## src/rtl/parity_pkg.sv

```systemverilog
// Shared types and constants for the parity framing datapath.
// line_level maps a transmitter state to the level it drives on the serial line.
package parity_pkg;

   localparam int DEF_DATA_W       = 4;
   localparam int DEF_CLKS_PER_BIT = 4;
   localparam int FRAME_BITS       = DEF_DATA_W + 3;
   localparam logic LINE_IDLE      = 1'b1;

   typedef enum logic [2:0] {
      IDLE   = 3'd0,
      START  = 3'd1,
      DATA   = 3'd2,
      PARITY = 3'd3,
      STOP   = 3'd4
   } state_t;

   function automatic logic line_level(input state_t st, input logic data_bit, input logic parity_bit);
      logic lvl;
      case (st)
         START:   lvl = 1'b0;
         DATA:    lvl = data_bit;
         PARITY:  lvl = parity_bit;
         STOP:    lvl = LINE_IDLE;
         default: lvl = LINE_IDLE;
      endcase
      return lvl;
   endfunction

endpackage

```

## src/rtl/parity_frame_tx_baud_tick.sv

```systemverilog
// Bit-period divider: strobes o_bit_end on the last cycle of every serial bit.
// Held at zero while i_clear is high so the first bit after IDLE gets a full period.
module baud_tick #(
   parameter int CLKS_PER_BIT = 4
) (
   input  logic clk,
   input  logic rst_n,
   input  logic i_clear,
   output logic o_bit_end
);

   localparam int CW = (CLKS_PER_BIT > 1) ? $clog2(CLKS_PER_BIT) : 1;
   localparam logic [CW-1:0] LAST = CW'(CLKS_PER_BIT - 1);
   localparam logic [CW-1:0] ONE  = CW'(1'b1);

   logic [CW-1:0] r_cnt;
   logic          w_wrap;

   assign w_wrap    = (r_cnt == LAST);
   assign o_bit_end = !i_clear && w_wrap;

   // Cycle counter within the current bit period.
   always_ff @(posedge clk) begin
      if (!rst_n) begin
         r_cnt <= {CW{1'b0}};
      end else if (i_clear || w_wrap) begin
         r_cnt <= {CW{1'b0}};
      end else begin
         r_cnt <= r_cnt + ONE;
      end
   end

endmodule

```

## src/rtl/parity_frame_tx.sv

```systemverilog
// Serial framer: start bit, DATA_W data bits LSB first, parity bit, stop bit.
// tx_out is registered from the next-state view, so the line changes on the edge a state begins.
module parity_frame_tx
   import parity_pkg::*;
#(
   parameter int DATA_W       = DEF_DATA_W,
   parameter int CLKS_PER_BIT = DEF_CLKS_PER_BIT
) (
   input  logic              clk,
   input  logic              rst_n,
   input  logic [DATA_W-1:0] in_data,
   input  logic              in_parity,
   input  logic              in_valid,
   output logic              in_ready,
   output logic              tx_out,
   output logic              busy,
   output logic              done
);

   localparam int BCW = $clog2(DATA_W + 1);
   localparam logic [BCW-1:0] LAST_BIT = BCW'(DATA_W - 1);
   localparam logic [BCW-1:0] BIT_ONE  = BCW'(1'b1);

   state_t            r_state;
   state_t            w_state_next;
   logic [DATA_W-1:0] r_shreg;
   logic [DATA_W-1:0] w_shreg_next;
   logic              r_parity;
   logic              w_parity_next;
   logic [BCW-1:0]    r_bit_cnt;
   logic [BCW-1:0]    w_bit_cnt_next;
   logic              r_tx;
   logic              w_tx_next;
   logic              w_clear;
   logic              w_bit_end;

   assign w_clear = (r_state == IDLE);

   baud_tick #(
      .CLKS_PER_BIT(CLKS_PER_BIT)
   ) u_baud_tick (
      .clk      (clk),
      .rst_n    (rst_n),
      .i_clear  (w_clear),
      .o_bit_end(w_bit_end)
   );

   // Next-state, shift register and bit counter update.
   always_comb begin
      w_state_next   = r_state;
      w_shreg_next   = r_shreg;
      w_parity_next  = r_parity;
      w_bit_cnt_next = r_bit_cnt;
      case (r_state)
         IDLE: begin
            if (in_valid) begin
               w_state_next   = START;
               w_shreg_next   = in_data;
               w_parity_next  = in_parity;
               w_bit_cnt_next = {BCW{1'b0}};
            end else begin
               w_state_next = IDLE;
            end
         end
         START: begin
            if (w_bit_end) begin
               w_state_next = DATA;
            end else begin
               w_state_next = START;
            end
         end
         DATA: begin
            if (w_bit_end) begin
               w_shreg_next   = r_shreg >> 1'b1;
               w_bit_cnt_next = r_bit_cnt + BIT_ONE;
               if (r_bit_cnt == LAST_BIT) begin
                  w_state_next = PARITY;
               end else begin
                  w_state_next = DATA;
               end
            end else begin
               w_state_next = DATA;
            end
         end
         PARITY: begin
            if (w_bit_end) begin
               w_state_next = STOP;
            end else begin
               w_state_next = PARITY;
            end
         end
         STOP: begin
            if (w_bit_end) begin
               w_state_next = IDLE;
            end else begin
               w_state_next = STOP;
            end
         end
         default: begin
            w_state_next = IDLE;
         end
      endcase
      w_tx_next = line_level(w_state_next, w_shreg_next[0], w_parity_next);
   end

   // State, datapath and line register.
   always_ff @(posedge clk) begin
      if (!rst_n) begin
         r_state   <= IDLE;
         r_shreg   <= {DATA_W{1'b0}};
         r_parity  <= 1'b0;
         r_bit_cnt <= {BCW{1'b0}};
         r_tx      <= LINE_IDLE;
      end else begin
         r_state   <= w_state_next;
         r_shreg   <= w_shreg_next;
         r_parity  <= w_parity_next;
         r_bit_cnt <= w_bit_cnt_next;
         r_tx      <= w_tx_next;
      end
   end

   assign in_ready = (r_state == IDLE);
   assign busy     = (r_state != IDLE);
   assign done     = (r_state == STOP) && w_bit_end;
   assign tx_out   = r_tx;

endmodule

```

## config.mk

```make
export PLATFORM = ihp-sg13g2
export DESIGN_NAME = parity_frame_tx
export DESIGN_NICKNAME = d
export VERILOG_FILES = /design/src/rtl/parity_pkg.sv /design/src/rtl/parity_frame_tx_baud_tick.sv /design/src/rtl/parity_frame_tx.sv
export SDC_FILE = /design/constraint.sdc
export NUM_CORES = 1
export LEC_CHECK = 0
export BUFFER_PORTS_ARGS = -buffer_cell sg13g2_buf_2
export CORE_AREA = 20 20 83 86
export DETAILED_ROUTE_END_ITERATION = 10
export DIE_AREA = 0 0 103 106
export PLACE_DENSITY = 0.63
export SYNTH_ARGS = -nofsm -noshare
export SYNTH_HDL_FRONTEND = slang
export SYNTH_HIERARCHICAL = 1
export SYNTH_SLANG_ARGS = --single-unit
```

## constraint.sdc

```tcl
create_clock -name clk -period 1.3 [get_ports clk]
set_input_delay 0.26 -clock clk [delete_from_list [all_inputs] [get_ports clk]]
set_output_delay 0.26 -clock clk [all_outputs]
set_load 0.02 [all_outputs]
```

### Yosys cells after proc, flatten, opt, wreduce, memory -nomap -nowiden

Index checks and enable logic that the tools add are counted.

* latch bits: 0
* memories kept: 0
* memory bits (writable): 0
* output and inout port bits: 4
* register bits: 14
* memory bits (read-only): 0
* logic and storage cells: 46

* reduce and logical (&&, ||, !) cells: 9
* multipliers: 0
* bitwise logic cells: 1
* divide/modulo/power cells: 0
* multiplexer cells: 16
* order comparisons: 0
* add/sub/neg operators: 2
* shift operators: 0
* equal/unequal tests: 11

Operators by type and width (number)
* 3-bit by 2-bit == test with 1-bit output, second input constant: 5
* 3-bit two-way mux: 5
* 3-bit case mux with 5 select lines: 1
* 4-bit two-way mux: 2
* 4-bit case mux with 2 select lines: 1
* 3-bit by 1-bit == test with 1-bit output, second input constant: 2
* 3-bit case mux with 2 select lines: 1
* 1-bit two-way mux: 4
* 2-bit inequality test, second input constant: 2
* 3-bit by 1-bit adder with 3-bit output, second input constant: 1
* 3-bit == test, second input constant: 1
* 3-bit logical NOT: 1
* 1-bit case mux with 3 select lines: 1
* 3-bit AND reduction: 1
* 3-bit nonzero test: 1
* 2-bit by 1-bit adder with 2-bit output, second input constant: 1
* 2-bit == test, second input constant: 1
* 1-bit logical AND: 2
* 2-bit two-way mux: 1
* 2-bit nonzero test: 1
* 2-bit OR reduction: 1
* 1-bit logical NOT: 1
* 1-bit logical OR: 1
* 1-bit NOT: 1

### Logic depth before layout (Yosys ltp)

Gate-level depths: netlist of run 1.

* word-level depth: 7
* depth in mapped cells: 7
* depth with buffers taken out: 6

### Cells and area by module

The synthesis of run 1 kept the hierarchy.

By module, submodules not included
* parity_frame_tx: cells an instance 70, area each 1150.1 µm², times used 1
* baud_tick: cells an instance 9, area each 157.9 µm², times used 1

### Worst setup path after synthesis of run 1

Ideal clock, no wire load.

* path kind: reg2reg
* from: register r_state[1]
* to: register r_bit_cnt[0]
* slack: -0.015 ns
* arrival: 1.199 ns
* stages on the path, launching flop included: 8
* path buffers: 1
* cells stage by stage: dfrbpq_1 buf_8 nor3_2 nor2_1 and2_1 a22oi_1 mux2_2 and2_1

* longest elaborated chain between the ends: 5

Ends and longest elaborated chain
* from (decl): RTL line parity_frame_tx.sv:24 `state_t r_state;`
* from (signal assigned): RTL line parity_frame_tx.sv:115 `r_state <= w_state_next;`
* 3-bit logical NOT
* net in_ready: RTL line parity_frame_tx.sv:14 `output logic in_ready,`
* 1-bit logical NOT: RTL line parity_frame_tx_baud_tick.sv:20 `assign o_bit_end = !i_clear && w_wrap;`
* 1-bit logical AND: RTL line parity_frame_tx_baud_tick.sv:20
* net w_bit_end: RTL line parity_frame_tx.sv:35 `logic w_bit_end;`
* 2-bit inequality test (no line)
* 3-bit AND reduction (no line)
* to (signal assigned): RTL line parity_frame_tx.sv:112 `r_bit_cnt <= {BCW{1'b0}};`
* to (signal assigned): RTL line parity_frame_tx.sv:118 `r_bit_cnt <= w_bit_cnt_next;`
* to (decl): RTL line parity_frame_tx.sv:30 `logic [BCW-1:0] r_bit_cnt;`

The timed path passes the listed nets, and every way through them passes these cells.
A chain may end at the register's enable or synchronous reset.

### Final worst setup path of run 1

* from: register r_state[2]
* to: register r_tx (netlist: tx_out)

* longest elaborated chain between the ends: 7

Ends and longest elaborated chain
* 3-bit logical NOT (*): RTL line parity_frame_tx.sv:37 `assign w_clear = (r_state == IDLE);`
* 1-bit logical NOT (*): RTL line parity_frame_tx_baud_tick.sv:20
* 1-bit logical AND (*): RTL line parity_frame_tx_baud_tick.sv:20
* net w_bit_end: RTL line parity_frame_tx.sv:35
* 3-bit two-way mux, or another cell as far along: RTL line parity_frame_tx.sv:86 `if (w_bit_end) begin`
* 3-bit case mux with 5 select lines: RTL line parity_frame_tx.sv:54 `case (r_state)`
* 3-bit by 2-bit == test with 1-bit output / 3-bit by 1-bit == test with 1-bit output (equally long branches): RTL line parity_pkg.sv:20 `case (st)`
* 1-bit case mux with 3 select lines (*): RTL line parity_pkg.sv:20
* to (signal assigned): RTL line parity_frame_tx.sv:119 `r_tx <= w_tx_next;`
* to (decl): RTL line parity_frame_tx.sv:32 `logic r_tx;`

The timed path passes the listed nets; every way through them passes the cells marked *. The select of a mux whose other input is x is not followed.

==> results of run 1 <==
==> metal layers <==
metal / share of wire (%) / global-route usage, % / wire length, µm
Metal5: 0 / 0 / 0
Metal4: 1.3 / 0 / 28
Metal3: 45 / 4.77 / 1000
Metal2: 53 / 7.86 / 1180
==> sequential cells by signal (all words and copies together), names as in the netlist <==
name               cells
r_bit_cnt              3
r_shreg                4
r_parity               1
r_state                3
tx_out                 1
u_baud_tick/r_cnt      2
==> repair_timing <==
item | CTS | global route
setup endpoints to repair | 0 | 6
setup buffers | 0 | 4
gates resized for setup | 0 | 1
==> how the worst min path moves through the flow <==
stage          cells after the start  slack [ps]                    to
2_1_floorplan                      1         250  u_baud_tick/r_cnt[0]
3_3_place_gp                       1         270  u_baud_tick/r_cnt[0]
3_5_place_dp                       1         280  u_baud_tick/r_cnt[0]
4_1_cts                            2         250          r_bit_cnt[0]
5_1_grt                            2         260          r_bit_cnt[0]
6_report                           2         270          r_bit_cnt[0]
==> where the power goes <==
part,switching (W),internal (W),total (W)
combinational,0.0000388,0.0000274,0.0000662
clock,0.0000820,0.0000465,0.000129
sequential,0.00000613,0.000594,0.000600
total,0.000127,0.000668,0.000795
==> area by class of cell <==
class                   instances  area (µm²)  area share (%)
clock buffers                   3        27.2            1.75
multi-input cells              56         555            35.7
repair buffers                 18         154            9.91
flip-flops and latches         14         686            44.1
tie cells                      14         102            6.53
inverters                       6        32.7            2.10
==> worst max-delay path, cell delays in order, from the launching register on <==
cell	delay, ps
sg13g2_dfrbpq_1	270
sg13g2_nor3_2	100
sg13g2_nor2_2	120
sg13g2_and2_1	130
sg13g2_a22oi_1	80
sg13g2_buf_2	110
sg13g2_a221oi_1	160
sg13g2_a22oi_1	80
==> kinds of logic after synthesis <==
family          share of synthesized area (%)
mux                                      2.91
compound gates                           13.2
other cells                              1.11
buf+inv                                  4.30
simple gates                             25.0
xor+xnor                                 1.11
flops                                    52.4
==> cell usage after synthesis <==
cell type / count / area, µm²
sg13g2_nand2b_1: 1 / 9.07
sg13g2_dfrbpq_1: 14 / 686
sg13g2_nor2_1: 11 / 79.8
sg13g2_and3_1: 3 / 38.1
sg13g2_o21ai_1: 3 / 27.2
sg13g2_tiehi: 2 / 14.5
sg13g2_inv_1: 6 / 32.7
sg13g2_a22oi_1: 7 / 75.9
sg13g2_or2_1: 1 / 9.07
sg13g2_nor2b_1: 3 / 27.2
sg13g2_or4_1: 1 / 14.5
sg13g2_xnor2_1: 1 / 14.5
sg13g2_mux2_2: 1 / 20.0
sg13g2_nand4_1: 1 / 10.9
sg13g2_a221oi_1: 1 / 14.5
sg13g2_mux2_1: 1 / 18.1
sg13g2_nand2_1: 6 / 43.5
sg13g2_a21oi_1: 6 / 54.4
sg13g2_and2_1: 5 / 45.4
sg13g2_and4_1: 1 / 14.5
sg13g2_nor3_1: 2 / 18.1
sg13g2_nor3_2: 1 / 16.3
sg13g2_buf_8: 1 / 23.6
==> stage by stage <==
stage / cells / setup WS [ps]
6_report: 111 / 143
5_1_grt: 111 / 6.58
4_1_cts: 107 / 52.2
3_5_place_dp: 104 / 80.0
3_3_place_gp: 104 / 165
2_1_floorplan: 91 / 4.11
==> results.md, run 1 <==
* Area enclosed by the die boundary at 10900 µm²
* Worst-path clk slew at 80 ps
* CTS Hold Buffers Added at 0
* Fillers at 249
* Final global-route overflow total at 0
* Mapped cell area at 1310 µm²
* Startpoint of the worst hold path: rst_n
* DR vias at 589
* CTS sink count at 14
* Count of state elements after synthesis at 14
* Worst setup EP type: flip-flop
* Placeable Area at 3770 µm²
* Total power per unit cell area at 511 nW/µm²
* Number of design-rule violations left by the first detailed-router iteration at 33
* Final Max Tran Viols at 0
* Detailed-route vias per instance at 5.31
* Final number of setup-violating endpoints at 0
* Ratio of cells with drive above 1 in the final layout at 17.1%
* Largest fanout on the critical path at 7
* Final Core Density at 41.3%
* Worst EP arrival at 1210 ps
* Data required, critical path at 1350 ps
* Antenna violations before repair at 0
* Total wire length after detailed routing at 2210 µm
* Fmax achieved at 864 MHz
* Largest vdd supply drop at 1.33 mV
* Fin Clk Skew at 2.59 ps
* Pwr Total at 0.000795 W
* Area post-placement at 1500 µm²
* Diodes inserted at 0
* Layout Area Growth over Synthesis at 19.0%
* I/O pin total at 12
* Hold slack final at 270 ps
* DR WL/cell at 19.9 µm
* Lkg Pwr at 141 nW
* Final hold viol count at 0
* Maximum number of buffers from clock root to sink at 2
* Sum Neg Setup Slack at 0 ps
* Worst Setup Start Kind: flip-flop
* Post-Synthesis Cells at 79
* # nets final at 121
* Shortest period the worst path allows at 1160 ps
* CTS Root Buffer Type: sg13g2_buf_2
* Source-to-sink clock delay at the later pin of the worst-skew pair at 170 ps
* # Max-Cap Violations at 0
* Vias in the first global route at 616
* Antenna Violating Nets Remaining at 0
* Count of standard-cell rows at 16
* Crit path launch: r_state[2]
* RSZ-0062 raised after global routing: no
* Most frequent standard cell in the layout excluding fill and tap cells: sg13g2_buf_2
* Remaining max-slew budget at the tightest pin at 93.2%
* Die X at 103 µm
* Startpoint of the worst-slack reg-to-reg timing path: r_state[2]
* TritonCTS buffer count at 3
* End of the critical path: tx_out
* Count of different cell masters after synthesis at 23
* Crit path kind: reg -> reg
* Maximum level of the CTS H-tree at 1
* Synthesized area per cell at 16.6 µm²
* Initial core utilization at 34.7%
* Largest net degree at the start of global routing at 9
* Clock tree from TritonCTS: built
* Part of the cycle the worst path needs at 89.0%
* Routability-driven placement congestion ratio at 0.486
* Count of buffers from port buffering at 11
* Transition time at the pin with the least slew margin at 171 ps
* Terminus of the critical flop-to-flop path: tx_out
* Worst Reg2Reg Path Length in Cells at 7
* Overall global routing resource usage at 3.04%
* Number of warning messages in the yosys log at 4
* Die H at 106 µm
* Cell area after layout at 1560 µm²
* Most frequent cells in the layout: sg13g2_buf_2, sg13g2_dfrbpq_1, sg13g2_tiehi
* Final routed DRC violation total at 0
* Post-DP HPWL at 1840 µm
* Class of the tightest hold or removal check: in -> reg
* Status: complete, no violations
* Sequential-to-total area share from yosys stat at 52.4%
* Register-to-register path setup slack at 140 ps
* Global-route wire length before repair at 3690 µm
* 1st-pass router iterations at 4
* Pins over their fanout limit at 0
* Well-Tap Cells at 0
Note: power is estimated with default switching activity, not from simulation.
==> run 2: changes to the inputs <==
--- a/config.mk
+++ b/config.mk
@@ -6,10 +6,12 @@
 export NUM_CORES = 1
 export LEC_CHECK = 0
 export BUFFER_PORTS_ARGS = -buffer_cell sg13g2_buf_2
+export CELL_PAD_IN_SITES_DETAIL_PLACEMENT = 1
+export CELL_PAD_IN_SITES_GLOBAL_PLACEMENT = 1
 export CORE_AREA = 20 20 83 86
 export DETAILED_ROUTE_END_ITERATION = 10
 export DIE_AREA = 0 0 103 106
-export PLACE_DENSITY = 0.63
+export PLACE_DENSITY = 0.74
 export SYNTH_ARGS = -nofsm -noshare
 export SYNTH_HDL_FRONTEND = slang
 export SYNTH_HIERARCHICAL = 1
==> results.md, run 2 (synthesis results as in run 1) <==
* Fmax achieved at 840 MHz
* Die X at 103 µm
* Total wire length after detailed routing at 2320 µm
* Fillers at 279
* Crit path kind: reg -> reg
* Metal2 wire length at 1250 µm
* # nets final at 121
* Clock tree from TritonCTS: built
* Post-DP HPWL at 1860 µm
* Source-to-sink clock delay at the later pin of the worst-skew pair at 180 ps
* Largest fanout on the critical path at 7
* Area post-placement at 1500 µm²
* Area taken by flip-flops and latches at 686 µm²
* Data required, critical path at 1360 ps
* DR vias at 606
* DR WL/cell at 20.9 µm
* Shortest period the worst path allows at 1190 ps
* Well-Tap Cells at 0
* Pwr Total at 0.000797 W
* Antenna Violating Nets Remaining at 0
* Worst-path clk slew at 80 ps
* Net switching power at 0.000130 W
* Final number of setup-violating endpoints at 0
* Multi-input combinational cell area at 555 µm²
* Number of design-rule violations left by the first detailed-router iteration at 18
* Ratio of cells with drive above 1 in the final layout at 15.3%
* Largest vdd supply drop at 2.64 mV
* Total power per unit cell area at 513 nW/µm²
* Maximum number of buffers from clock root to sink at 2
* Pins over their fanout limit at 0
* TritonCTS buffer count at 3
* Metal3 Routed Length at 1040 µm
* I/O pin total at 12
* Register share of total power at 75.3%
* Relative contribution of the clock network to total power at 16.5%
* Placeable Area at 3770 µm²
* Worst setup EP type: flip-flop
* Count of standard-cell rows at 16
* Count of buffers from port buffering at 11
* Metal4 WL post-DR at 26 µm
* Fin Clk Skew at 0.288 ps
* Largest registers: r_shreg: 4 flops, r_bit_cnt: 3 flops, r_state: 3 flops
* Final Max Tran Viols at 0
* Sum Neg Setup Slack at 0 ps
* Largest net degree at the start of global routing at 9
* Lkg Pwr at 133 nW
* Maximum level of the CTS H-tree at 1
* Pint at 0.000667 W
* Cell area after layout at 1550 µm²
* CTS Root Buffer Type: sg13g2_buf_2
* Register bank with the most flops: r_shreg
* Status: complete, no violations
* Peak per-stage delay on the critical path at 250 ps
* Relative contribution of combinational cells to total power at 8.3%
* Cells along the critical path: nor3_2 -> nor2_2 -> and2_1 -> a22oi_1 -> buf_1 -> nand2_1 -> a21oi_1
* Class of the tightest hold or removal check: in -> reg
* Diodes inserted at 0
* Layout Area Growth over Synthesis at 18.7%
* Transition time at the pin with the least slew margin at 207 ps
* Overall global routing resource usage at 3.22%
* # Max-Cap Violations at 0
* Worst Setup Start Kind: flip-flop
* Initial core utilization at 34.7%
* Cell with the largest stage delay on the worst path: sg13g2_dfrbpq_1
* Net switching share of the total power at 16.3%
* Die H at 106 µm
* 1st-pass router iterations at 4
* Detailed-route vias per instance at 5.46
* Most frequent cells in the layout: sg13g2_buf_2, sg13g2_dfrbpq_1, sg13g2_tiehi
* Final hold viol count at 0
* Antenna violations before repair at 0
* CTS resizes at 0
* Flip-flop count of the largest register, all copies and words added at 4
* Routability-driven placement congestion ratio at 0.501
* Final routed DRC violation total at 0
* Worst EP arrival at 1250 ps
* Final global-route overflow total at 0
* Part of the cycle the worst path needs at 91.6%
* CTS sink count at 14
* Vias in the first global route at 694
* Global-route wire length before repair at 3840 µm
* Area enclosed by the die boundary at 10900 µm²
* Remaining max-slew budget at the tightest pin at 91.7%
## run 2: changes by cell type in the layout (fill, tap and decap cells not counted)
cell          before  now
sg13g2_buf_2      16   14
sg13g2_buf_1       5    7
## run 2: power groups by stage
stage | registers, W | clock network, W | logic (W)
global route | 0.000598 | 0.000153 | 0.0000756
CTS | 0.000599 | 0.000139 | 0.0000637
finish | 0.000600 | 0.000131 | 0.0000659
detailed placement | 0.000612 | 0 | 0.0000635
global placement | 0.000612 | 0 | 0.0000625
floorplan | 0.000612 | 0 | 0.0000357
## run 2: repair_timing
item / in CTS / in global routing
hold buffers: 0 / 0
endpoints found under the setup margin: 0 / 2
setup buffers: 0 / 3
## run 2: worst max-delay path: cells and delay by family, from the launching register on
family / cells / cell delay, ps
compound gates: 2 / 260
simple gates: 4 / 410
flops: 1 / 250
buf+inv: 1 / 150
## run 2: worst paths after layout
| kind | endpoint | from | depth (start not counted) | slack (ps) |
|---|---|---|---|---|
| max | r_shreg[2] | r_state[2] | 7 | 110 |
| min | r_bit_cnt[0] | rst_n | 2 | 270 |
| max reg2reg | r_shreg[2] | r_state[2] | 7 | 110 |
| min reg2reg | u_baud_tick/r_cnt[0] | u_baud_tick/r_cnt[0] | 1 | 290 |
## run 2: area by class of cell
| cell class | count | area share (%) |
|---|---|---|
| sequential | 14 | 44.2 |
| multi-input combinational | 56 | 35.7 |
| inverter | 6 | 2.10 |
| tie | 14 | 6.54 |
| clock buffer | 3 | 1.75 |
| timing repair buffer | 18 | 9.70 |
## run 2: metal layers
layer | vias to the layer above | share of wire [%] | GRT usage, %
Metal2 | 267 | 54 | 8.14
Metal1 | 333 | - | -
Metal5 | - | 0 | 0
Metal3 | 6 | 45 | 5.17
Metal4 | 0 | 1.1 | 0
## run 2: stage by stage
| step | hold WS [ps] | util (%) | setup slack (ps) | instances |
|---|---|---|---|---|
| 2_1_floorplan | 255 | - | 4.11 | 91 |
| 3_3_place_gp | 269 | 39.9 | 176 | 105 |
| 3_5_place_dp | 274 | 39.9 | 125 | 105 |
| 4_1_cts | 259 | 40.6 | 85.4 | 108 |
| 5_1_grt | 250 | 41.2 | -10.1 | 111 |
| 6_report | 266 | 41.2 | 109 | 111 |
==> run 3: changes to the inputs <==
--- a/config.mk
+++ b/config.mk
@@ -5,6 +5,7 @@
 export SDC_FILE = /design/constraint.sdc
 export NUM_CORES = 1
 export LEC_CHECK = 0
+export ABC_AREA = 1
 export BUFFER_PORTS_ARGS = -buffer_cell sg13g2_buf_2
 export CELL_PAD_IN_SITES_DETAIL_PLACEMENT = 1
 export CELL_PAD_IN_SITES_GLOBAL_PLACEMENT = 1
==> results.md, run 3 <==
* Number of warning messages in the yosys log at 4
* Final number of setup-violating endpoints at 0
* Count of buffers from port buffering at 11
* Largest registers: r_shreg: 4 flops, r_bit_cnt: 3 flops, r_state: 3 flops
* Most used standard cells in the synthesized netlist: sg13g2_dfrbpq_1, sg13g2_inv_1, sg13g2_nand2_1
* # nets final at 125
* Pint at 0.000668 W
* Remaining max-slew budget at the tightest pin at 88.7%
* # Max-Cap Violations at 0
* Largest vdd supply drop at 1.71 mV
* Number of design-rule violations left by the first detailed-router iteration at 17
* CTS sink count at 14
* Count of state elements after synthesis at 14
* Most frequent cell after synthesis: sg13g2_dfrbpq_1
* Crit path launch: r_state[1]
* Final Max Tran Viols at 0
* Relative contribution of combinational cells to total power at 8.9%
* Global-route wire length before repair at 4010 µm
* Maximum number of buffers from clock root to sink at 2
* Sequential-to-total area share from yosys stat at 53.0%
* Largest fanout on the critical path at 5
* Post-DP HPWL at 1860 µm
* Most frequent cells in the layout: sg13g2_buf_2, sg13g2_tiehi, sg13g2_nand2_1, sg13g2_dfrbpq_1, sg13g2_inv_1
* Die H at 106 µm
* Fin Clk Skew at 0.537 ps
* Shortest period the worst path allows at 1210 ps
* Fmax achieved at 828 MHz
* Die X at 103 µm
* Non-Filler Instances at 115
* Source-to-sink clock delay at the later pin of the worst-skew pair at 180 ps
* Final hold viol count at 0
* Initial core utilization at 34.3%
* Layout Area Growth over Synthesis at 20.5%
* Flip-flop count of the largest register, all copies and words added at 4
* Total power per unit cell area at 518 nW/µm²
* Post-Synthesis Cells at 87
* Worst-path clk slew at 80 ps
* DR WL/cell at 21.6 µm
* Ratio of cells with drive above 1 in the final layout at 27.0%
* Overall global routing resource usage at 3.38%
* Pwr Total at 0.000807 W
* Diodes inserted at 0
* Routability-driven placement congestion ratio at 0.484
* Area enclosed by the die boundary at 10900 µm²
* Leading area contributor after synthesis: sg13g2_dfrbpq_1
* Largest net degree at the start of global routing at 9
* Pins over their fanout limit at 0
* TritonCTS buffer count at 3
* Fillers at 287
* Hold slack final at 246 ps
* Relative contribution of the clock network to total power at 16.8%
* Final global-route overflow total at 0
* DR vias at 618
* Most common flop cell mapped by yosys: sg13g2_dfrbpq_1
* Mapped cell area at 1290 µm²
* Maximum level of the CTS H-tree at 1
* Vias in the first global route at 647
* Worst setup EP type: output pin
* Placeable Area at 3770 µm²
* I/O pin total at 12
* Class of the tightest hold or removal check: in -> reg
* Startpoint of the worst hold path: rst_n
* Leading cell types by total area after synthesis: sg13g2_dfrbpq_1, sg13g2_nand2_1, sg13g2_a21oi_1, sg13g2_inv_1, sg13g2_nand3_1
* Final routed DRC violation total at 0
* Count of standard-cell rows at 16
* Total wire length after detailed routing at 2490 µm
* Crit path kind: reg -> out
* Well-Tap Cells at 0
* Count of different cell masters after synthesis at 19
* Register share of total power at 74.3%
* Lkg Pwr at 131 nW
* Synthesized area per cell at 14.9 µm²
* Worst EP arrival at 950 ps
* Net switching power at 0.000139 W
* Area share of the largest cell type after synthesis at 53.0%
* 1st-pass router iterations at 4
* Part of the cycle the worst path needs at 92.9%
* Number of cells after detailed placement at 112
* CTS Root Buffer Type: sg13g2_buf_2
* Register bank with the most flops: r_shreg
* Startpoint of the worst-slack reg-to-reg timing path: r_state[0]
* Most frequent standard cell in the layout excluding fill and tap cells: sg13g2_buf_2
* Antenna violations before repair at 0
* Net switching share of the total power at 17.2%
* Transition time at the pin with the least slew margin at 284 ps
* Detailed-route vias per instance at 5.37
* Data required, critical path at 1040 ps
* Status: complete, no violations
* Clock tree from TritonCTS: built
* Antenna Violating Nets Remaining at 0
* Worst Setup Start Kind: flip-flop
## run 3: power by group through the flow
stage          Clock (W)  Sequential [W]  Combinational [W]
2_1_floorplan          0        0.000612          0.0000440
3_3_place_gp           0        0.000611          0.0000685
3_5_place_dp           0        0.000612          0.0000700
4_1_cts         0.000142        0.000599          0.0000714
5_1_grt         0.000160        0.000598          0.0000811
6_report        0.000136        0.000600          0.0000717
## run 3: kinds of logic after synthesis
kind of cell           after synthesis  share of synthesized area [%]
AOI/OAI and AO/OA                   15                           10.9
buffers and inverters               14                           6.45
DFF                                 14                           53.0
other                                2                           1.12
and+or+nand+nor                     42                           28.5
## run 3: what timing repair did
action | CTS | global route
hold buffers | 0 | 0
gates cloned | 0 | 0
setup buffers | 0 | 1
endpoints found under the setup margin | 1 | 7
resized for setup | 4 | 4
pin swaps | 0 | 1
## run 3: stage by stage
stage | setup WS (ps) | util (%) | setup TNS [ps] | instance area (µm²)
CTS | 15.0 | 40.6 | 0 | 1530
detailed placement | 75.4 | 39.7 | 0 | 1500
finish | 92.0 | 41.3 | 0 | 1560
global placement | 140 | 39.7 | 0 | 1500
global route | -3.42 | 41.3 | -3.42 | 1560
floorplan | 24.0 | - | 0 | 1380
## run 3: final timing paths
| path | endpoint | slack [ps] | cells after the start |
|---|---|---|---|
| setup / recovery | done | 90 | 7 |
| hold / removal | u_baud_tick/r_cnt[0] | 250 | 3 |
| setup reg to reg | tx_out | 140 | 12 |
| hold reg to reg | u_baud_tick/r_cnt[0] | 290 | 1 |
## run 3: area by class of cell
cell class                      count  area (µm²)  area share, %
Sequential cell                    14         691           44.4
Tie cell                           14         102           6.52
Inverter                           13        79.8           5.12
Timing Repair Buffer               14         131           8.38
Clock buffer                        3        27.2           1.75
Multi-Input combinational cell     57         528           33.9
## run 3: metal layers
metal	part of all wire, %	track usage, %	wire (µm)
Metal2	60	9.56	1490
Metal4	2.2	0	56
Metal5	0	0	0
Metal3	38	4.71	940
## run 3: critical path, stage by stage, from the launching register on
cell             delay (ps)
sg13g2_dfrbpq_2         240
sg13g2_inv_2             60
sg13g2_nand2_1           50
sg13g2_inv_1             50
sg13g2_nor2_2            90
sg13g2_inv_2             60
sg13g2_nor4_2            90
sg13g2_buf_2            130
